`config.mk`:
```
export PLATFORM = ihp-sg13g2
export DESIGN_NAME = branch_rs_flat
export DESIGN_NICKNAME = d
export VERILOG_FILES = /design/src/rtl/branch_rs_if.sv /design/src/rtl/branch_rs.sv /design/src/flat_wrapper.sv
export SDC_FILE = /design/constraint.sdc
export NUM_CORES = 1
export LEC_CHECK = 0
export ABC_AREA = 1
export BUFFER_PORTS_ARGS = -buffer_cell sg13g2_buf_4
export CORE_UTILIZATION = 50
export CTS_BUF_LIST = sg13g2_buf_4
export DETAILED_ROUTE_END_ITERATION = 8
export HOLD_SLACK_MARGIN = 0.02
export PLACE_DENSITY = 0.75
export SETUP_SLACK_MARGIN = 0.1
export SYNTH_ARGS = -nofsm -noshare
export SYNTH_HDL_FRONTEND = slang
export SYNTH_SLANG_ARGS = --single-unit
```
`constraint.sdc`:
```
create_clock -name clk -period 1.4 [get_ports clk]
set_input_delay 0.14 -clock clk [delete_from_list [all_inputs] [get_ports clk]]
set_output_delay 0.14 -clock clk [all_outputs]
set_load 0.05 [all_outputs]
```
`src/rtl/branch_rs_if.sv`:
```
// Signal bundle between dispatch, CDB, branch execution unit and branch_rs.
interface branch_rs_if #(
  parameter int unsigned DEPTH = 4,
  parameter int unsigned TAG_W = 5
);
  localparam int unsigned CNT_W = $clog2(DEPTH + 1);

  logic              in_valid;
  logic              in_ready;
  logic [4:0]        in_op;
  logic [4:0]        in_rd;
  logic              in_src1_ready;
  logic              in_src2_ready;
  logic [31:0]       in_src1;
  logic [31:0]       in_src2;
  logic [31:0]       in_imm;
  logic [31:0]       in_pc;
  logic              cdb_valid;
  logic [TAG_W-1:0]  cdb_tag;
  logic [31:0]       cdb_data;
  logic              flush;
  logic              start;
  logic [105:0]      rs;
  logic [31:0]       pc;
  logic              finish;
  logic [CNT_W-1:0]  count;

  modport master (
    output in_valid, in_op, in_rd, in_src1_ready, in_src2_ready, in_src1, in_src2,
           in_imm, in_pc, cdb_valid, cdb_tag, cdb_data, flush, finish,
    input  in_ready, start, rs, pc, count
  );

  modport slave (
    input  in_valid, in_op, in_rd, in_src1_ready, in_src2_ready, in_src1, in_src2,
           in_imm, in_pc, cdb_valid, cdb_tag, cdb_data, flush, finish,
    output in_ready, start, rs, pc, count
  );
endinterface

```
`src/rtl/branch_rs.sv`:
```
// Branch reservation station: in-order FIFO of branch micro-ops with CDB
// operand wakeup, issuing one branch at a time to the branch unit.
// Optional macro BRANCH_RS_ISSUE_BYPASS_EN lets the head issue on the same
// cycle its last operand is broadcast.
module branch_rs #(
  parameter int unsigned DEPTH = 4,
  parameter int unsigned TAG_W = 5
) (
  input logic        clk,
  input logic        reset,
  branch_rs_if.slave bus
);
  localparam int unsigned PTR_W = $clog2(DEPTH);
  localparam int unsigned CNT_W = $clog2(DEPTH + 1);

  typedef enum logic [0:0] {S_IDLE = 1'b0, S_BUSY = 1'b1} state_t;

  state_t           r_state;
  state_t           w_state_nxt;

  logic [DEPTH-1:0] r_valid;
  logic [DEPTH-1:0] r_rdy1;
  logic [DEPTH-1:0] r_rdy2;
  logic [4:0]       r_ent_op   [DEPTH];
  logic [4:0]       r_ent_rd   [DEPTH];
  logic [31:0]      r_ent_src1 [DEPTH];
  logic [31:0]      r_ent_src2 [DEPTH];
  logic [31:0]      r_ent_imm  [DEPTH];
  logic [31:0]      r_ent_pc   [DEPTH];
  logic [PTR_W-1:0] r_head;
  logic [PTR_W-1:0] r_tail;
  logic [CNT_W-1:0] r_count;
  logic             r_start;
  logic [105:0]     r_rs;
  logic [31:0]      r_pc;

  logic [DEPTH-1:0] w_wake1;
  logic [DEPTH-1:0] w_wake2;
  logic             w_in_ready;
  logic             w_push;
  logic             w_cap1;
  logic             w_cap2;
  logic             w_h_rdy1;
  logic             w_h_rdy2;
  logic [31:0]      w_h_val1;
  logic [31:0]      w_h_val2;
  logic             w_issue;
  logic [CNT_W-1:0] w_count_nxt;

  assign w_in_ready = (r_count < CNT_W'(DEPTH));
  assign w_push     = bus.in_valid && w_in_ready && !bus.flush;
  // A broadcast arriving with the enqueue must be captured or it is lost.
  assign w_cap1 = !bus.in_src1_ready && bus.cdb_valid && (bus.in_src1[TAG_W-1:0] == bus.cdb_tag);
  assign w_cap2 = !bus.in_src2_ready && bus.cdb_valid && (bus.in_src2[TAG_W-1:0] == bus.cdb_tag);

  // Per-entry CDB tag match for sources still waiting.
  always_comb begin
    w_wake1 = '0;
    w_wake2 = '0;
    for (int i = 0; i < DEPTH; i++) begin
      w_wake1[PTR_W'(i)] = bus.cdb_valid && r_valid[PTR_W'(i)] && !r_rdy1[PTR_W'(i)] &&
                           (r_ent_src1[PTR_W'(i)][TAG_W-1:0] == bus.cdb_tag);
      w_wake2[PTR_W'(i)] = bus.cdb_valid && r_valid[PTR_W'(i)] && !r_rdy2[PTR_W'(i)] &&
                           (r_ent_src2[PTR_W'(i)][TAG_W-1:0] == bus.cdb_tag);
    end
  end

`ifdef BRANCH_RS_ISSUE_BYPASS_EN
  // Head operand readiness including the broadcast of this cycle.
  assign w_h_rdy1 = r_rdy1[r_head] || w_wake1[r_head];
  assign w_h_rdy2 = r_rdy2[r_head] || w_wake2[r_head];
  assign w_h_val1 = w_wake1[r_head] ? bus.cdb_data : r_ent_src1[r_head];
  assign w_h_val2 = w_wake2[r_head] ? bus.cdb_data : r_ent_src2[r_head];
`else
  // Head operand readiness from stored state only.
  assign w_h_rdy1 = r_rdy1[r_head];
  assign w_h_rdy2 = r_rdy2[r_head];
  assign w_h_val1 = r_ent_src1[r_head];
  assign w_h_val2 = r_ent_src2[r_head];
`endif

  // Busy state register.
  always_ff @(posedge clk or negedge reset) begin
    if (!reset) r_state <= S_IDLE;
    else        r_state <= w_state_nxt;
  end

  // Issue decision and busy next-state.
  always_comb begin
    w_state_nxt = r_state;
    w_issue     = 1'b0;
    case (r_state)
      S_IDLE: begin
        if (!bus.flush && r_valid[r_head] && w_h_rdy1 && w_h_rdy2) begin
          w_issue     = 1'b1;
          w_state_nxt = S_BUSY;
        end
      end
      S_BUSY: begin
        if (bus.flush || bus.finish) w_state_nxt = S_IDLE;
      end
      default: w_state_nxt = S_IDLE;
    endcase
  end

  // Occupancy update; a simultaneous push and pop cancel out.
  always_comb begin
    w_count_nxt = r_count;
    case ({w_push, w_issue})
      2'b10:   w_count_nxt = r_count + CNT_W'(1);
      2'b01:   w_count_nxt = r_count - CNT_W'(1);
      default: w_count_nxt = r_count;
    endcase
  end

  // Control flags, pointers and issue outputs.
  always_ff @(posedge clk or negedge reset) begin
    if (!reset) begin
      r_valid <= '0;
      r_rdy1  <= '0;
      r_rdy2  <= '0;
      r_head  <= '0;
      r_tail  <= '0;
      r_count <= '0;
      r_start <= 1'b0;
      r_rs    <= '0;
      r_pc    <= '0;
    end else if (bus.flush) begin
      r_valid <= '0;
      r_head  <= '0;
      r_tail  <= '0;
      r_count <= '0;
      r_start <= 1'b0;
    end else begin
      r_start <= w_issue;
      r_count <= w_count_nxt;
      r_rdy1  <= r_rdy1 | w_wake1;
      r_rdy2  <= r_rdy2 | w_wake2;
      if (w_issue) begin
        r_rs            <= {r_ent_op[r_head], r_ent_rd[r_head], w_h_val1, w_h_val2, r_ent_imm[r_head]};
        r_pc            <= r_ent_pc[r_head];
        r_valid[r_head] <= 1'b0;
        r_head          <= r_head + PTR_W'(1);
      end
      if (w_push) begin
        r_valid[r_tail] <= 1'b1;
        r_rdy1[r_tail]  <= bus.in_src1_ready || w_cap1;
        r_rdy2[r_tail]  <= bus.in_src2_ready || w_cap2;
        r_tail          <= r_tail + PTR_W'(1);
      end
    end
  end

  // Entry payload: written on enqueue, source fields refreshed on wakeup.
  always_ff @(posedge clk) begin
    for (int i = 0; i < DEPTH; i++) begin
      if (w_wake1[PTR_W'(i)]) r_ent_src1[PTR_W'(i)] <= bus.cdb_data;
      if (w_wake2[PTR_W'(i)]) r_ent_src2[PTR_W'(i)] <= bus.cdb_data;
    end
    if (w_push) begin
      r_ent_op[r_tail]   <= bus.in_op;
      r_ent_rd[r_tail]   <= bus.in_rd;
      r_ent_imm[r_tail]  <= bus.in_imm;
      r_ent_pc[r_tail]   <= bus.in_pc;
      r_ent_src1[r_tail] <= w_cap1 ? bus.cdb_data : bus.in_src1;
      r_ent_src2[r_tail] <= w_cap2 ? bus.cdb_data : bus.in_src2;
    end
  end

  assign bus.in_ready = w_in_ready;
  assign bus.start    = r_start;
  assign bus.rs       = r_rs;
  assign bus.pc       = r_pc;
  assign bus.count    = r_count;

endmodule
```
`src/flat_wrapper.sv`:
```
// flat-port wrapper written by rule: the top's interface ports become plain ports
module branch_rs_flat 
#(
  parameter int unsigned DEPTH = 4,
  parameter int unsigned TAG_W = 5
)
  (clk, reset, bus_in_valid, bus_in_op, bus_in_rd, bus_in_src1_ready, bus_in_src2_ready, bus_in_src1, bus_in_src2, bus_in_imm, bus_in_pc, bus_cdb_valid, bus_cdb_tag, bus_cdb_data, bus_flush, bus_finish, bus_in_ready, bus_start, bus_rs, bus_pc, bus_count);
  branch_rs_if #(.DEPTH(DEPTH), .TAG_W(TAG_W)) bus_i ();
  input logic clk;
  input logic reset;
  input wire logic [$bits(bus_i.in_valid)-1:0] bus_in_valid;
  input wire logic [$bits(bus_i.in_op)-1:0] bus_in_op;
  input wire logic [$bits(bus_i.in_rd)-1:0] bus_in_rd;
  input wire logic [$bits(bus_i.in_src1_ready)-1:0] bus_in_src1_ready;
  input wire logic [$bits(bus_i.in_src2_ready)-1:0] bus_in_src2_ready;
  input wire logic [$bits(bus_i.in_src1)-1:0] bus_in_src1;
  input wire logic [$bits(bus_i.in_src2)-1:0] bus_in_src2;
  input wire logic [$bits(bus_i.in_imm)-1:0] bus_in_imm;
  input wire logic [$bits(bus_i.in_pc)-1:0] bus_in_pc;
  input wire logic [$bits(bus_i.cdb_valid)-1:0] bus_cdb_valid;
  input wire logic [$bits(bus_i.cdb_tag)-1:0] bus_cdb_tag;
  input wire logic [$bits(bus_i.cdb_data)-1:0] bus_cdb_data;
  input wire logic [$bits(bus_i.flush)-1:0] bus_flush;
  input wire logic [$bits(bus_i.finish)-1:0] bus_finish;
  output wire logic [$bits(bus_i.in_ready)-1:0] bus_in_ready;
  output wire logic [$bits(bus_i.start)-1:0] bus_start;
  output wire logic [$bits(bus_i.rs)-1:0] bus_rs;
  output wire logic [$bits(bus_i.pc)-1:0] bus_pc;
  output wire logic [$bits(bus_i.count)-1:0] bus_count;
  assign bus_i.in_valid = bus_in_valid;
  assign bus_i.in_op = bus_in_op;
  assign bus_i.in_rd = bus_in_rd;
  assign bus_i.in_src1_ready = bus_in_src1_ready;
  assign bus_i.in_src2_ready = bus_in_src2_ready;
  assign bus_i.in_src1 = bus_in_src1;
  assign bus_i.in_src2 = bus_in_src2;
  assign bus_i.in_imm = bus_in_imm;
  assign bus_i.in_pc = bus_in_pc;
  assign bus_i.cdb_valid = bus_cdb_valid;
  assign bus_i.cdb_tag = bus_cdb_tag;
  assign bus_i.cdb_data = bus_cdb_data;
  assign bus_i.flush = bus_flush;
  assign bus_i.finish = bus_finish;
  assign bus_in_ready = bus_i.in_ready;
  assign bus_start = bus_i.start;
  assign bus_rs = bus_i.rs;
  assign bus_pc = bus_i.pc;
  assign bus_count = bus_i.count;
  branch_rs #(.DEPTH(DEPTH), .TAG_W(TAG_W)) u_core (.clk(clk), .reset(reset), .bus(bus_i));
endmodule
```
Word-level counts from Yosys, hierarchy flattened
Memory sizes are Yosys's and may differ from the RTL's. A register that Yosys moved wholly into a read port is not among the register bits. Index checks and enable logic that the tools add are counted.

$add $sub $neg: 4. Magnitude comparators: 5. Eq/ne operators: 8. Mux-type cells: 41. Bitwise logic cells: 7. Reductions and logical operators: 41.

Operators with widths (count): 2-to-1 mux 32 bit (2); == test 5 bit (6); 2-to-1 mux 4 bit (6); logical AND 1 bit (21); 2-to-1 mux 1 bit (19); logical NOT 1 bit (13); bitwise mux 4 bit (2); 2-to-1 mux 2 bit (4); bitwise OR 4 x 2 -> 4 bit (2); binary-select mux 1 bit (select 2 bit) (3); less-than comparator 2 x 3 -> 1 bit (second input constant) (2); case mux 3 bit (2 select lines) (1); adder 2 x 1 -> 2 bit (second input constant) (2); AND 4 bit (1); demux 1 bit (select 2 bit) (2); greater-or-equal comparator 2 x 1 -> 1 bit (second input constant) (2); NOT 4 bit (1); bitwise OR 4 bit (1); nonzero test 2 bit (2); adder 3 x 1 -> 3 bit (second input constant) (1); logical OR 1 bit (3); less-than comparator 3 bit (second input constant) (1); 2-to-1 mux 3 bit (1); nonzero test 3 bit (1); other kinds (6) (7).

Flip-flop bits (word level): 21. Memory bits (writable): 552. Bits of input ports: 183. Output and inout bits: 143. Logic and storage cells: 120. Memories kept: 6.

Memories: u_core.r_ent_imm (words 4, bits a word 32, rd ports 1, clocked after memory_dff 1, wr ports 1, RTL line branch_rs.sv:28) `logic [31:0] r_ent_imm [DEPTH];`; u_core.r_ent_pc (words 4, bits a word 32, rd ports 1, clocked after memory_dff 1, wr ports 1, RTL line branch_rs.sv:29) `logic [31:0] r_ent_pc [DEPTH];`; u_core.r_ent_src1 (words 4, bits a word 32, rd ports 3, clocked after memory_dff 1, wr ports 3, RTL line branch_rs.sv:26) `logic [31:0] r_ent_src1 [DEPTH];`; u_core.r_ent_src2 (words 4, bits a word 32, rd ports 3, clocked after memory_dff 1, wr ports 3, RTL line branch_rs.sv:27) `logic [31:0] r_ent_src2 [DEPTH];`; u_core.r_ent_op (words 4, bits a word 5, rd ports 1, clocked after memory_dff 1, wr ports 1, RTL line branch_rs.sv:24) `logic [4:0] r_ent_op [DEPTH];`; u_core.r_ent_rd (words 4, bits a word 5, rd ports 1, clocked after memory_dff 1, wr ports 1, RTL line branch_rs.sv:25) `logic [4:0] r_ent_rd [DEPTH];`.

Logic depth before layout (Yosys ltp)
Gate-level depths: netlist of the first run.

Word-level depth: 12. Depth in mapped cells: 16. Mapped depth without buffers: 13.

Worst setup path after synthesis of the first run
No wires, ideal clock.

Path type: reg2reg. Start: reg u_core.r_head[1]. End: reg u_core.r_pc[11], in the netlist u_core.bus.pc[11] (read register of u_core.r_ent_pc). Library setup time: 0.118 ns. Arrival time: 1.070 ns. Path slack: 0.212 ns. Cell stages (with the launch flop): 15. Path buffers: 5. Path through: dfrbpq_1 > buf_16 > inv_4 > nor2_2 > buf_8 > nand2_2 > nand2_1 > nor2_2 > nor2_2 > nand2_2 > buf_8 > buf_16 > buf_4 > a21oi_2 > a21o_1.

Longest elaborated chain between the ends: 8. Elaborated cells on any way between the ends: 12.

RTL lines: start, declared (RTL line branch_rs.sv:30) `logic [PTR_W-1:0] r_head;`; start signal, assigned (RTL line branch_rs.sv:143) `r_head <= r_head + PTR_W'(1);`; binary-select mux 1 bit (select 2 bit) (RTL line branch_rs.sv:94) `if (!bus.flush && r_valid[r_head] && w_h_rdy1 && w_h_rdy2) begin`; 2-to-1 mux 1 bit (not written as such) (RTL line branch_rs.sv:94); logical AND 1 bit (3 in series) (RTL line branch_rs.sv:94); 2-to-1 mux 1 bit (RTL line branch_rs.sv:94); 2-to-1 mux 1 bit (RTL line branch_rs.sv:92) `case (r_state)`; AND reduction 2 bit (no line); end, declared (RTL line branch_rs.sv:35) `logic [31:0] r_pc;`.

Several ways; a longest one is shown, not always the timed one. The select of a mux whose other input is x is not followed. A chain may end at the register's enable or synchronous reset.

Worst setup path in the final report of the first run
Start: reg u_core.r_head[1]. End: reg u_core.r_rs[31], in the netlist u_core.bus.rs[31] (read register of u_core.r_ent_imm).

Longest elaborated chain between the ends: 8. Elaborated cells on any way between the ends: 12.

RTL lines: binary-select mux 1 bit (select 2 bit) (RTL line branch_rs.sv:94); 2-to-1 mux 1 bit (not written as such) (RTL line branch_rs.sv:94); logical AND 1 bit (3 in series) (RTL line branch_rs.sv:94); 2-to-1 mux 1 bit (RTL line branch_rs.sv:94); 2-to-1 mux 1 bit (RTL line branch_rs.sv:92); AND reduction 2 bit (no line); end, declared (RTL line branch_rs.sv:34) `logic [105:0] r_rs;`.

Several ways; a longest one is shown, not always the timed one. The select of a mux whose other input is x is not followed.

==> run_results.csv, run 1 <==
group,metric,value,unit
place,place_area,0.0694,sq mm
routing,wl_metal4,9530,um
floorplan,die_area,0.142,sq mm
pwr,p_int,0.0532,W
synthesis,ys_seq_area_frac,0.597,
floorplan,io_pins,326,
timing,hold_viol,0,
clocking,cts_tree,"done",
status,violations,"max-fanout violations",
final_layout,layout.nets,4928,
timing,relSlewSlack,0.867,
synthesis,synth_area,0.0583,sq mm
timing,slew_viol_final,0,
pwr,power.density,875,mW/mm^2
final_layout,syn2layout_area_growth,40.5,%
final_layout,antenna_cells,0,
floorplan,nWellTaps,0,
critical_path,path_cells,"buf_1 > nor2_2 > nand2_2 > nand2_2 > nor2_2 > nor2_2 > nand2_2 > buf_8 > buf_16 > buf_16 > buf_16 > a21oi_2 > a21o_1",
final_layout,drive_gt1_frac,0.268,
routing,ant_nets,0,
timing,setup_viol,0,
pwr,total_power,0.0717,W
synthesis,synth_area_leaders,"dfrbpq_1 (60%), a22oi_1 (7.6%), a21oi_1 (7.4%)",
critical_path,slowest_stage,"dfrbpq_2",
synthesis,syn_avg_cell_area,18.5,sq um
timing,drv_fanout,1,
pwr,pwr-share-comb,0.244,
synthesis,synth.most_common_cell,"dfrbpq_1",
hold_path,hp-class,"input port to register",
floorplan,die_w,377,um
global_route,grt_pass1_vias,29100,
pwr,p_leak,2840,nW
routing,drt-initial-drc-count,1952,
pwr,switching_share,0.257,
pwr,p_switching,0.0184,W
job,drv_cap,0,
global_route,grt-ovfl-total,0,
place,place_ws,-0.159,ns
synthesis,synthTopCellsByCount,"dfrbpq_1 (711), a21oi_1 (476), nor2_1 (471)",
synthesis,synth_cell_type_count,34,
timing,fin_crit_sh,0.991,
floorplan,die_h,377,um
routing,wl,148000,um
routing,vias,29700,
timing,clock.fmax,0.721,GHz
global_route,grt_max_degree,17,
routing,drtPass1Iterations,5,
clocking,insertion_delay,0.60,ns
final_layout,final.fill_count,4693,
pwr,seqPwrFrac,0.616,
critical_path,critPathArrivalTime,1.85,ns
synthesis,synth_top_cell_by_area,"dfrbpq_1",
routing,avgRoutedWirePerCell,30.7,um
pwr,pwr-share-clk,0.140,
timing,clock_skew,0.0320,ns
global_route,grt_first_pass_wirelength,211000,um
final_layout,post-route-cell-area,0.0819,sq mm
synthesis,synth_top_area_share,0.597,
place,finalWeightedCongestion,0.544,
status,run_status,"finished with violations",
synthesis,synthFlopType,"dfrbpq_1",
critical_path,endpoint_kind,"register",
clocking,cts.path.max_buffers,4,
routing,vias_per_cell,6.17,
routing,dr_wl_metal3,61900,um
timing,timing.final.ws_setup,0.0125,ns
critical_path,required,1.87,ns
critical_path,start_kind,"register",
synthesis,synth_warnings,1,
clocking,cts-root-buf,"buf_4",
clocking,cts_buffers,172,
synthesis,synth_seq_cells,711,
global_route,grtUsageTotal,0.125,
clocking,cts_htree_levels,5,
floorplan,rows,89,
timing,worstMarginPinSlew,0.332,ns
clocking,clkTransAtPathRegs,0.05,ns
timing,min_period,1.39,ns
routing,drt-metal2-wl,75900,um
place,place_hpwl,103000,um
critical_path,critPathKind,"register to register",
pwr,ir_worst_vdd,16.7,mV
routing,drc,0,
floorplan,initial_core_util,0.509,
synthesis,synth_cells,3145,
clocking,cts_sinks,711,
critical_path,max_stage_delay,0.22,ns
critical_path,worstPathMaxFanout,8,
timing,rsz0062_at_grt,"yes",
global_route,grt_antenna_before_repair,0,
place,port_buffers,325,
floorplan,coreArea,0.115,sq mm
-- layout by cell type, fill, tap and decap left out, types with 2 or more instances in the layout --
cell           Yosys  final
tiehi              1    552
nor4_2             2      5
buf_8             46    127
dfrbpq_2           0     15
nand2_1          103     95
inv_4              4      6
a22oi_1          410    410
buf_4             58    564
inv_1            127    167
nor2b_1            3      3
a221oi_1           3      3
a21o_1           139    139
buf_16             3     96
nor2_2            45    100
nor2_1           471    416
inv_8              3      2
dlygate4sd3_1      0    218
dfrbpq_1         711    696
nor2b_2            2      2
buf_1             87    214
nor3_2             0      2
a21oi_1          476    352
buf_2             79    105
nand2b_1           3      3
inv_2              7     31
nand2_2           18     26
xnor2_1            5      5
xor2_1             7      7
and4_1             3      2
nand3_1           15     15
a21oi_2           83    207
o21ai_1          220    220
-- worst max-delay path, delay by kind of cell (launching register included) --
family	cells	cell delay, ns
AOI/OAI and AO/OA	2	0.16
buffers and inverters	5	0.46
DFF	1	0.22
and+or+nand+nor	6	0.41
-- registers in the layout, indices dropped and copies added, names as in the netlist --
| name | count |
|---|---|
| u_core.r_ent_src1 | 128 |
| u_core.bus.rs | 106 |
| u_core.bus.start | 1 |
| u_core.r_state | 1 |
| u_core.r_rdy2 | 4 |
| u_core.r_ent_rd | 20 |
| u_core.r_valid | 4 |
| u_core.r_ent_op | 20 |
| u_core.r_rdy1 | 4 |
| u_core.r_ent_src2 | 128 |
| u_core.bus.count | 3 |
| u_core.r_ent_imm | 128 |
| u_core.r_ent_pc | 128 |
| u_core.bus.pc | 32 |
| u_core.r_tail | 2 |
| u_core.r_head | 2 |
-- area by class of cell --
class | instances | area, sq um | share of cell area
Clock inverter | 66 | 408 | 0.00498
Multi-Input combinational cell | 2019 | 20200 | 0.246
Clock buffer | 177 | 2570 | 0.0314
Timing Repair Buffer | 1148 | 19000 | 0.232
Sequential cell | 711 | 34900 | 0.425
Tie cell | 552 | 4010 | 0.0489
Inverter | 141 | 862 | 0.0105
-- cell families (layout without fill, tap and decap cells) --
group / Yosys count / count (layout) / share of synthesized area
flip-flops: 711 / 711 / 0.597
XOR/XNOR: 12 / 12 / 0.00299
buffers and inverters: 414 / 1532 / 0.0729
other: 1 / 552 / 0.000124
AO/OA/AOI/OAI: 1331 / 1331 / 0.236
AND/OR/NAND/NOR: 676 / 676 / 0.0903
-- power groups by stage --
stage | Clock [W] | Sequential, W | Combinational, W
global placement | 0 | 0.0440 | 0.0141
global route | 0.0108 | 0.0447 | 0.0188
CTS | 0.00991 | 0.0439 | 0.0155
detailed placement | 0 | 0.0442 | 0.0145
finish | 0.0100 | 0.0441 | 0.0175
floorplan | 0 | 0.0456 | 0.00705
-- what timing repair did --
item,CTS,global route
pin swaps,16,86
gates resized for setup,142,505
endpoints found under the setup margin,252,478
setup buffers,24,64
hold buffers,217,2
endpoints found under the hold margin,586,4
-- worst paths after layout --
check                                                 start  slack [ns]  cells after the start                            endpoint
setup / recovery               u_core.r_head[1]$_DFFE_PN0P_        0.01                     13       u_core.bus.rs[31]$_DFFE_PN0P_
hold / removal                                bus_cdb_valid        0.14                      7  u_core.r_ent_src2[1][12]$_DFFE_PP_
setup reg to reg               u_core.r_head[1]$_DFFE_PN0P_        0.01                     13       u_core.bus.rs[31]$_DFFE_PN0P_
hold reg to reg            u_core.r_ent_imm[1][0]$_DFFE_PP_        0.29                      2    u_core.r_ent_imm[1][0]$_DFFE_PP_
max in group asynchronous                             reset        0.69                      4       u_core.bus.rs[71]$_DFFE_PN0P_
min in group asynchronous                             reset        0.18                      2       u_core.bus.rs[50]$_DFFE_PN0P_
-- per-layer routing --
layer	vias up	track usage	share of wire
Metal4	40	0.00828	0.065
Metal5	-	0.0000479	0.0018
Metal1	14400	-	-
Metal3	1260	0.195	0.42
Metal2	14000	0.310	0.51
-- per-stage QoR --
step | TNS [ns] | util | hold slack [ns] | instances
after floorplan | 0 | - | 0.221 | 3696
after global placement | -6.02 | 0.605 | 0.278 | 4258
after detailed placement | -10.61 | 0.605 | 0.282 | 4265
after CTS | 0 | 0.673 | 0.0405 | 4749
after global routing | -2.55 | 0.715 | 0.0499 | 4814
final | 0 | 0.715 | 0.137 | 4814
Power figures use the tool's default switching activity.
==> run 2, diff against run 1 <==
--- a/config.mk
+++ b/config.mk
@@ -12,7 +12,6 @@
 export DETAILED_ROUTE_END_ITERATION = 8
 export HOLD_SLACK_MARGIN = 0.02
 export PLACE_DENSITY = 0.75
-export SETUP_SLACK_MARGIN = 0.1
 export SYNTH_ARGS = -nofsm -noshare
 export SYNTH_HDL_FRONTEND = slang
 export SYNTH_SLANG_ARGS = --single-unit
==> run 2 against run 1 <==
  * The flow finishes with violations (max-fanout violations, negative setup slack)
  * Cell count fell by 1.6%
  * First-iteration DRC count down 9.3%
  * Power down 3.1%
  * Highest routed layer unchanged
  * Largest cell class unchanged
  * Hold slack worse by 0.030 ns
  * Cell area fell by 6.5%
  * Via count is 3.1% lower
  * Sequential power hardly changed
  * Core utilization decreased by 4.6 points
  * Die area unchanged
  * Register-to-register slack about the same
==> run_results.csv, run 2 (synthesis gave the netlist of run 1 again) <==
group,metric,value,unit
clocking,cts_buffers,172,
hold_path,worstHoldStart,"bus_cdb_valid",
routing,top_layer_used,"Metal5",
pwr,p_leak,2970,nW
routing,drc,0,
job,drv_cap,0,
status,run_status,"finished with violations",
clocking,insertion_delay,0.60,ns
global_route,grt_first_pass_wirelength,210000,um
timing,slew_viol_final,0,
timing,min_period,1.44,ns
clocking,cts_tree,"done",
routing,wl,140000,um
place,place_ws,-0.159,ns
critical_path,critPathArrivalTime,1.91,ns
pwr,ir_worst_vdd,15.9,mV
clocking,cts.path.max_buffers,4,
routing,drt-initial-drc-count,1770,
critical_path,endpoint_kind,"register",
critical_path,r2r_start,"u_core.r_head[1]$_DFFE_PN0P_",
routing,drt-metal2-wl,71600,um
critical_path,path_common_cell,"dlygate4sd3_1",
routing,avgRoutedWirePerCell,29.6,um
timing,fin_crit_sh,1.03,
global_route,grt_max_degree,17,
final_layout,fin_util,0.668,
timing,setup_viol,3,
routing,ant_nets,0,
status,violations,"max-fanout violations, negative setup slack",
final_layout,antenna_cells,0,
routing,dr_wl_metal3,60200,um
final_layout,layout_common_cells,"dfrbpq_1 (709), buf_4 (575), tiehi (552)",
routing,vias_per_cell,6.07,
timing,drv_fanout,1,
global_route,grtUsageTotal,0.125,
hold_path,hp-class,"input port to register",
timing,timing.final.ws_setup,-0.0429,ns
routing,wl_metal4,7980,um
floorplan,die_w,377,um
global_route,grt_pass1_vias,28900,
timing,relSlewSlack,0.877,
routing,drtPass1Iterations,5,
critical_path,required,1.87,ns
routing,vias,28800,
floorplan,initial_core_util,0.509,
timing,worstMarginPinSlew,0.310,ns
critical_path,critPathLaunch,"bus_cdb_tag[2]",
critical_path,critPathKind,"input port to register",
pwr,power.density,906,mW/mm^2
critical_path,worstPathMaxFanout,7,
critical_path,path_cells,"buf_4 > inv_4 > nor2_1 > nor4_1 > nand2_2 > dlygate4sd3_1 > o21ai_1 > dlygate4sd3_1 > a21oi_1",
pwr,total_power,0.0694,W
place,place_hpwl,103000,um
critical_path,start_kind,"input port",
timing,rsz0062_at_grt,"yes",
floorplan,die_h,377,um
floorplan,nWellTaps,0,
global_route,grt-ovfl-total,0,
critical_path,slowest_stage,"dlygate4sd3_1",
clocking,cts-root-buf,"buf_4",
critical_path,max_stage_delay,0.46,ns
final_layout,drive_gt1_frac,0.217,
clocking,cts_sinks,711,
timing,clock.fmax,0.693,GHz
final_layout,final.fill_count,5281,
timing,fin_hold_ws,0.107,ns
timing,clock_skew,0.0285,ns
floorplan,io_pins,326,
final_layout,syn2layout_area_growth,31.4,%
clocking,cts_htree_levels,5,
clocking,clkTransAtPathRegs,0.05,ns
timing,hold_viol,0,
global_route,grt_antenna_before_repair,0,
place,finalWeightedCongestion,0.544,
place,port_buffers,325,
final_layout,layout.nets,4851,
floorplan,coreArea,0.115,sq mm
floorplan,die_area,0.142,sq mm
floorplan,rows,89,
final_layout,final_common_cell,"dfrbpq_1",
-- run 2: changes by cell type in the layout (fill, tap and decap cells not counted), moves of 15 or more --
cell,change
a21oi_1,+87
nor2_1,+54
buf_16,-90
buf_8,-34
buf_1,+33
buf_2,+15
a21oi_2,-87
nor2_2,-54
-- run 2: path summary, 6_finish.rpt --
kind,to,slack [ns],cells past startpoint
min reg2reg,u_core.r_ent_imm[1][0]$_DFFE_PP_,0.29,2
max in group asynchronous,u_core.bus.rs[71]$_DFFE_PN0P_,0.70,4
min in group asynchronous,u_core.bus.rs[50]$_DFFE_PN0P_,0.18,2
min,u_core.r_ent_src2[0][22]$_DFFE_PP_,0.11,7
max,u_core.r_ent_src2[2][3]$_DFFE_PP_,-0.04,9
max reg2reg,u_core.bus.rs[14]$_DFFE_PN0P_,0.01,14
-- run 2: layout make-up --
| class | instances | area [sq um] | area share |
|---|---|---|---|
| Sequential cell | 711 | 34800 | 0.455 |
| Clock buffer | 177 | 2570 | 0.0335 |
| Tie cell | 552 | 4010 | 0.0523 |
| Timing Repair Buffer | 1071 | 14500 | 0.189 |
| Clock inverter | 66 | 408 | 0.00533 |
| Inverter | 141 | 840 | 0.0110 |
| Multi-Input combinational cell | 2019 | 19500 | 0.254 |
-- run 2: per-layer routing --
layer	vias to the layer above	track usage
Metal4	35	0.00789
Metal2	13400	0.306
Metal5	-	0.000192
Metal3	1092	0.195
Metal1	14200	-
-- run 2: power by group --
part	switching (W)	total, W	internal [W]
combinational	0.00870	0.0155	0.00681
sequential	0.00375	0.0440	0.0402
clock	0.00513	0.00996	0.00483
total	0.0176	0.0694	0.0519
-- run 2: repair_timing --
action / in CTS / in global routing
hold endpoints to repair: 586 / 1
hold buffers: 217 / 1
setup buffers: 0 / 22
gates resized for setup: 11 / 117
pin swaps: 0 / 21
endpoints found under the setup margin: 73 / 258
cloned: 0 / 0
-- run 2: per-stage QoR --
| step | cell area [sq um] | instances | TNS [ns] |
|---|---|---|---|
| after floorplan | 62300 | 3696 | 0 |
| after global placement | 69300 | 4258 | -6.02 |
| after detailed placement | 69400 | 4265 | -10.61 |
| after CTS | 75900 | 4725 | -0.00512 |
| after global routing | 76600 | 4737 | -0.714 |
| final | 76600 | 4737 | -0.0601 |
-- run 2: worst max-delay path: cells and delay by family --
kind / cells / cell delay, ns
AO/OA/AOI/OAI: 2 / 0.30
AND/OR/NAND/NOR: 3 / 0.43
buffers and inverters: 4 / 1.03
==> run 3, diff against run 2 <==
--- a/config.mk
+++ b/config.mk
@@ -12,6 +12,7 @@
 export DETAILED_ROUTE_END_ITERATION = 8
 export HOLD_SLACK_MARGIN = 0.02
 export PLACE_DENSITY = 0.75
+export SKIP_CTS_REPAIR_TIMING = 1
 export SYNTH_ARGS = -nofsm -noshare
 export SYNTH_HDL_FRONTEND = slang
 export SYNTH_SLANG_ARGS = --single-unit
==> run 3 against run 2 <==
  * Sequential cell count is the same
  * Critical path depth grew 2
  * Combinational power about the same
  * Cell count is essentially flat
  * The run still ends with max-fanout violations, negative setup slack unresolved
  * Via count is 0.41% lower
  * Global-route usage fell by 0.71 points
  * Sequential share of layout area down 0.086 points
  * Largest cell class unchanged
  * Worst setup slack better by 0.038 ns
  * Largest power group unchanged
  * Clock power about the same
  * Critical path type unchanged
  * Die area did not move
==> run_results.csv, run 3 (synthesis gave the netlist of run 1 again) <==
group,metric,value,unit
critical_path,critPathArrivalTime,1.85,ns
pwr,total_power,0.0694,W
routing,avgRoutedWirePerCell,29.3,um
final_layout,final.fill_count,5252,
global_route,grt_pass1_vias,27800,
routing,wl,139000,um
routing,vias,28600,
clocking,cts.path.max_buffers,4,
final_layout,layout.nets,4852,
final_layout,syn2layout_area_growth,31.6,%
floorplan,die_h,377,um
timing,timing.final.ws_setup,-0.00473,ns
final_layout,layout_common_cells,"dfrbpq_1 (709), buf_4 (565), tiehi (552)",
global_route,grt_antenna_before_repair,0,
critical_path,max_stage_delay,0.45,ns
clocking,cts_tree,"done",
status,violations,"max-fanout violations, negative setup slack",
critical_path,critPathLaunch,"bus_cdb_tag[2]",
critical_path,r2r_start,"u_core.r_ent_src1[0][2]$_DFFE_PP_",
final_layout,drive_gt1_frac,0.214,
global_route,grt_max_degree,17,
timing,relSlewSlack,0.855,
routing,ant_nets,0,
global_route,grt_first_pass_wirelength,198000,um
timing,hold_viol,0,
pwr,power.density,904,mW/mm^2
place,place_hpwl,103000,um
global_route,grt.busiest_layer,"Metal2",
global_route,grt_use_metal2,0.284,
routing,drc,0,
critical_path,start_kind,"input port",
timing,setup_viol,1,
clocking,cts_htree_levels,5,
hold_path,hp-class,"input port to register",
timing,drv_fanout,1,
clocking,clkTransAtPathRegs,0.05,ns
timing,rsz0062_at_grt,"yes",
routing,vias_per_cell,6.05,
timing,fin_crit_sh,1.00,
timing,clock_skew,0.0257,ns
clocking,cts_sinks,711,
timing,min_period,1.40,ns
global_route,grt-ovfl-total,0,
timing,slew_viol_final,0,
critical_path,critPathKind,"input port to register",
critical_path,required,1.85,ns
floorplan,initial_core_util,0.509,
clocking,cts_buffers,172,
pwr,ir_worst_vdd,13.4,mV
clocking,cts-root-buf,"buf_4",
place,finalWeightedCongestion,0.544,
routing,drt-initial-drc-count,1638,
clocking,insertion_delay,0.59,ns
timing,clock.fmax,0.712,GHz
global_route,use_metal3,0.192,
global_route,grt_util_metal4,0.00275,
pwr,p_leak,2980,nW
timing,fin_hold_ws,0.0722,ns
floorplan,nWellTaps,0,
hold_path,worstHoldStart,"bus_cdb_valid",
floorplan,die_w,377,um
critical_path,worstPathMaxFanout,8,
floorplan,coreArea,0.115,sq mm
job,drv_cap,0,
floorplan,die_area,0.142,sq mm
critical_path,endpoint_kind,"register",
floorplan,rows,89,
routing,drtPass1Iterations,5,
place,port_buffers,325,
final_layout,final_common_cell,"dfrbpq_1",
critical_path,path_cells,"buf_4 > inv_4 > nor2_1 > nor4_1 > nand3_1 > buf_8 > buf_1 > nor2_2 > a21oi_2 > dlygate4sd3_1 > o21ai_1",
timing,worstMarginPinSlew,0.363,ns
critical_path,slowest_stage,"dlygate4sd3_1",
final_layout,antenna_cells,0,
place,place_ws,-0.159,ns
status,run_status,"finished with violations",
floorplan,io_pins,326,
global_route,grtUsageTotal,0.117,
final_layout,fin_util,0.670,
run 3: worst max-delay path: cells and delay by family:
family,cells,cell delay [ns]
buffers and inverters,5,0.90
and+or+nand+nor,4,0.64
AOI/OAI and AO/OA,2,0.16
run 3: area by class of cell:
type,count,area [sq um],share of cell area
Sequential cell,711,34800,0.454
Multi-Input combinational cell,2019,19400,0.253
Timing Repair Buffer,1072,14700,0.191
Tie cell,552,4010,0.0522
Clock buffer,177,2570,0.0335
Inverter,141,856,0.0112
Clock inverter,66,408,0.00532
run 3: path summary, 6_finish.rpt:
kind	end	slack, ns	depth (start not counted)
min in group asynchronous	u_core.bus.rs[50]$_DFFE_PN0P_	0.17	2
hold / removal	u_core.r_rdy2[2]$_DFFE_PN0P_	0.07	7
setup reg to reg	u_core.r_ent_src1[0][17]$_DFFE_PP_	0.02	8
setup / recovery	u_core.r_ent_src2[1][20]$_DFFE_PP_	-0.005	11
hold reg to reg	u_core.r_ent_imm[1][0]$_DFFE_PP_	0.29	2
max in group asynchronous	u_core.bus.rs[71]$_DFFE_PN0P_	0.70	4
run 3: power breakdown:
part	switching [W]	total [W]	internal (W)
sequential	0.00375	0.0440	0.0402
combinational	0.00867	0.0155	0.00685
clock	0.00510	0.00993	0.00483
run 3: stage by stage:
stage / instance area [sq um] / setup TNS (ns) / std cells
after floorplan: 62300 / 0 / 3696
after global placement: 69300 / -6.02 / 4258
after detailed placement: 69400 / -10.61 / 4265
after CTS: 72300 / -2.79 / 4508
after global routing: 76800 / -0.638 / 4738
final: 76800 / -0.00473 / 4738
run 3: routing by layer:
metal | wire length (um) | share of wire | vias to the layer above
Metal5 | 160 | 0.0012 | -
Metal1 | - | - | 14200
Metal3 | 59700 | 0.43 | 1058
Metal2 | 70900 | 0.51 | 13300
Metal4 | 8040 | 0.058 | 29
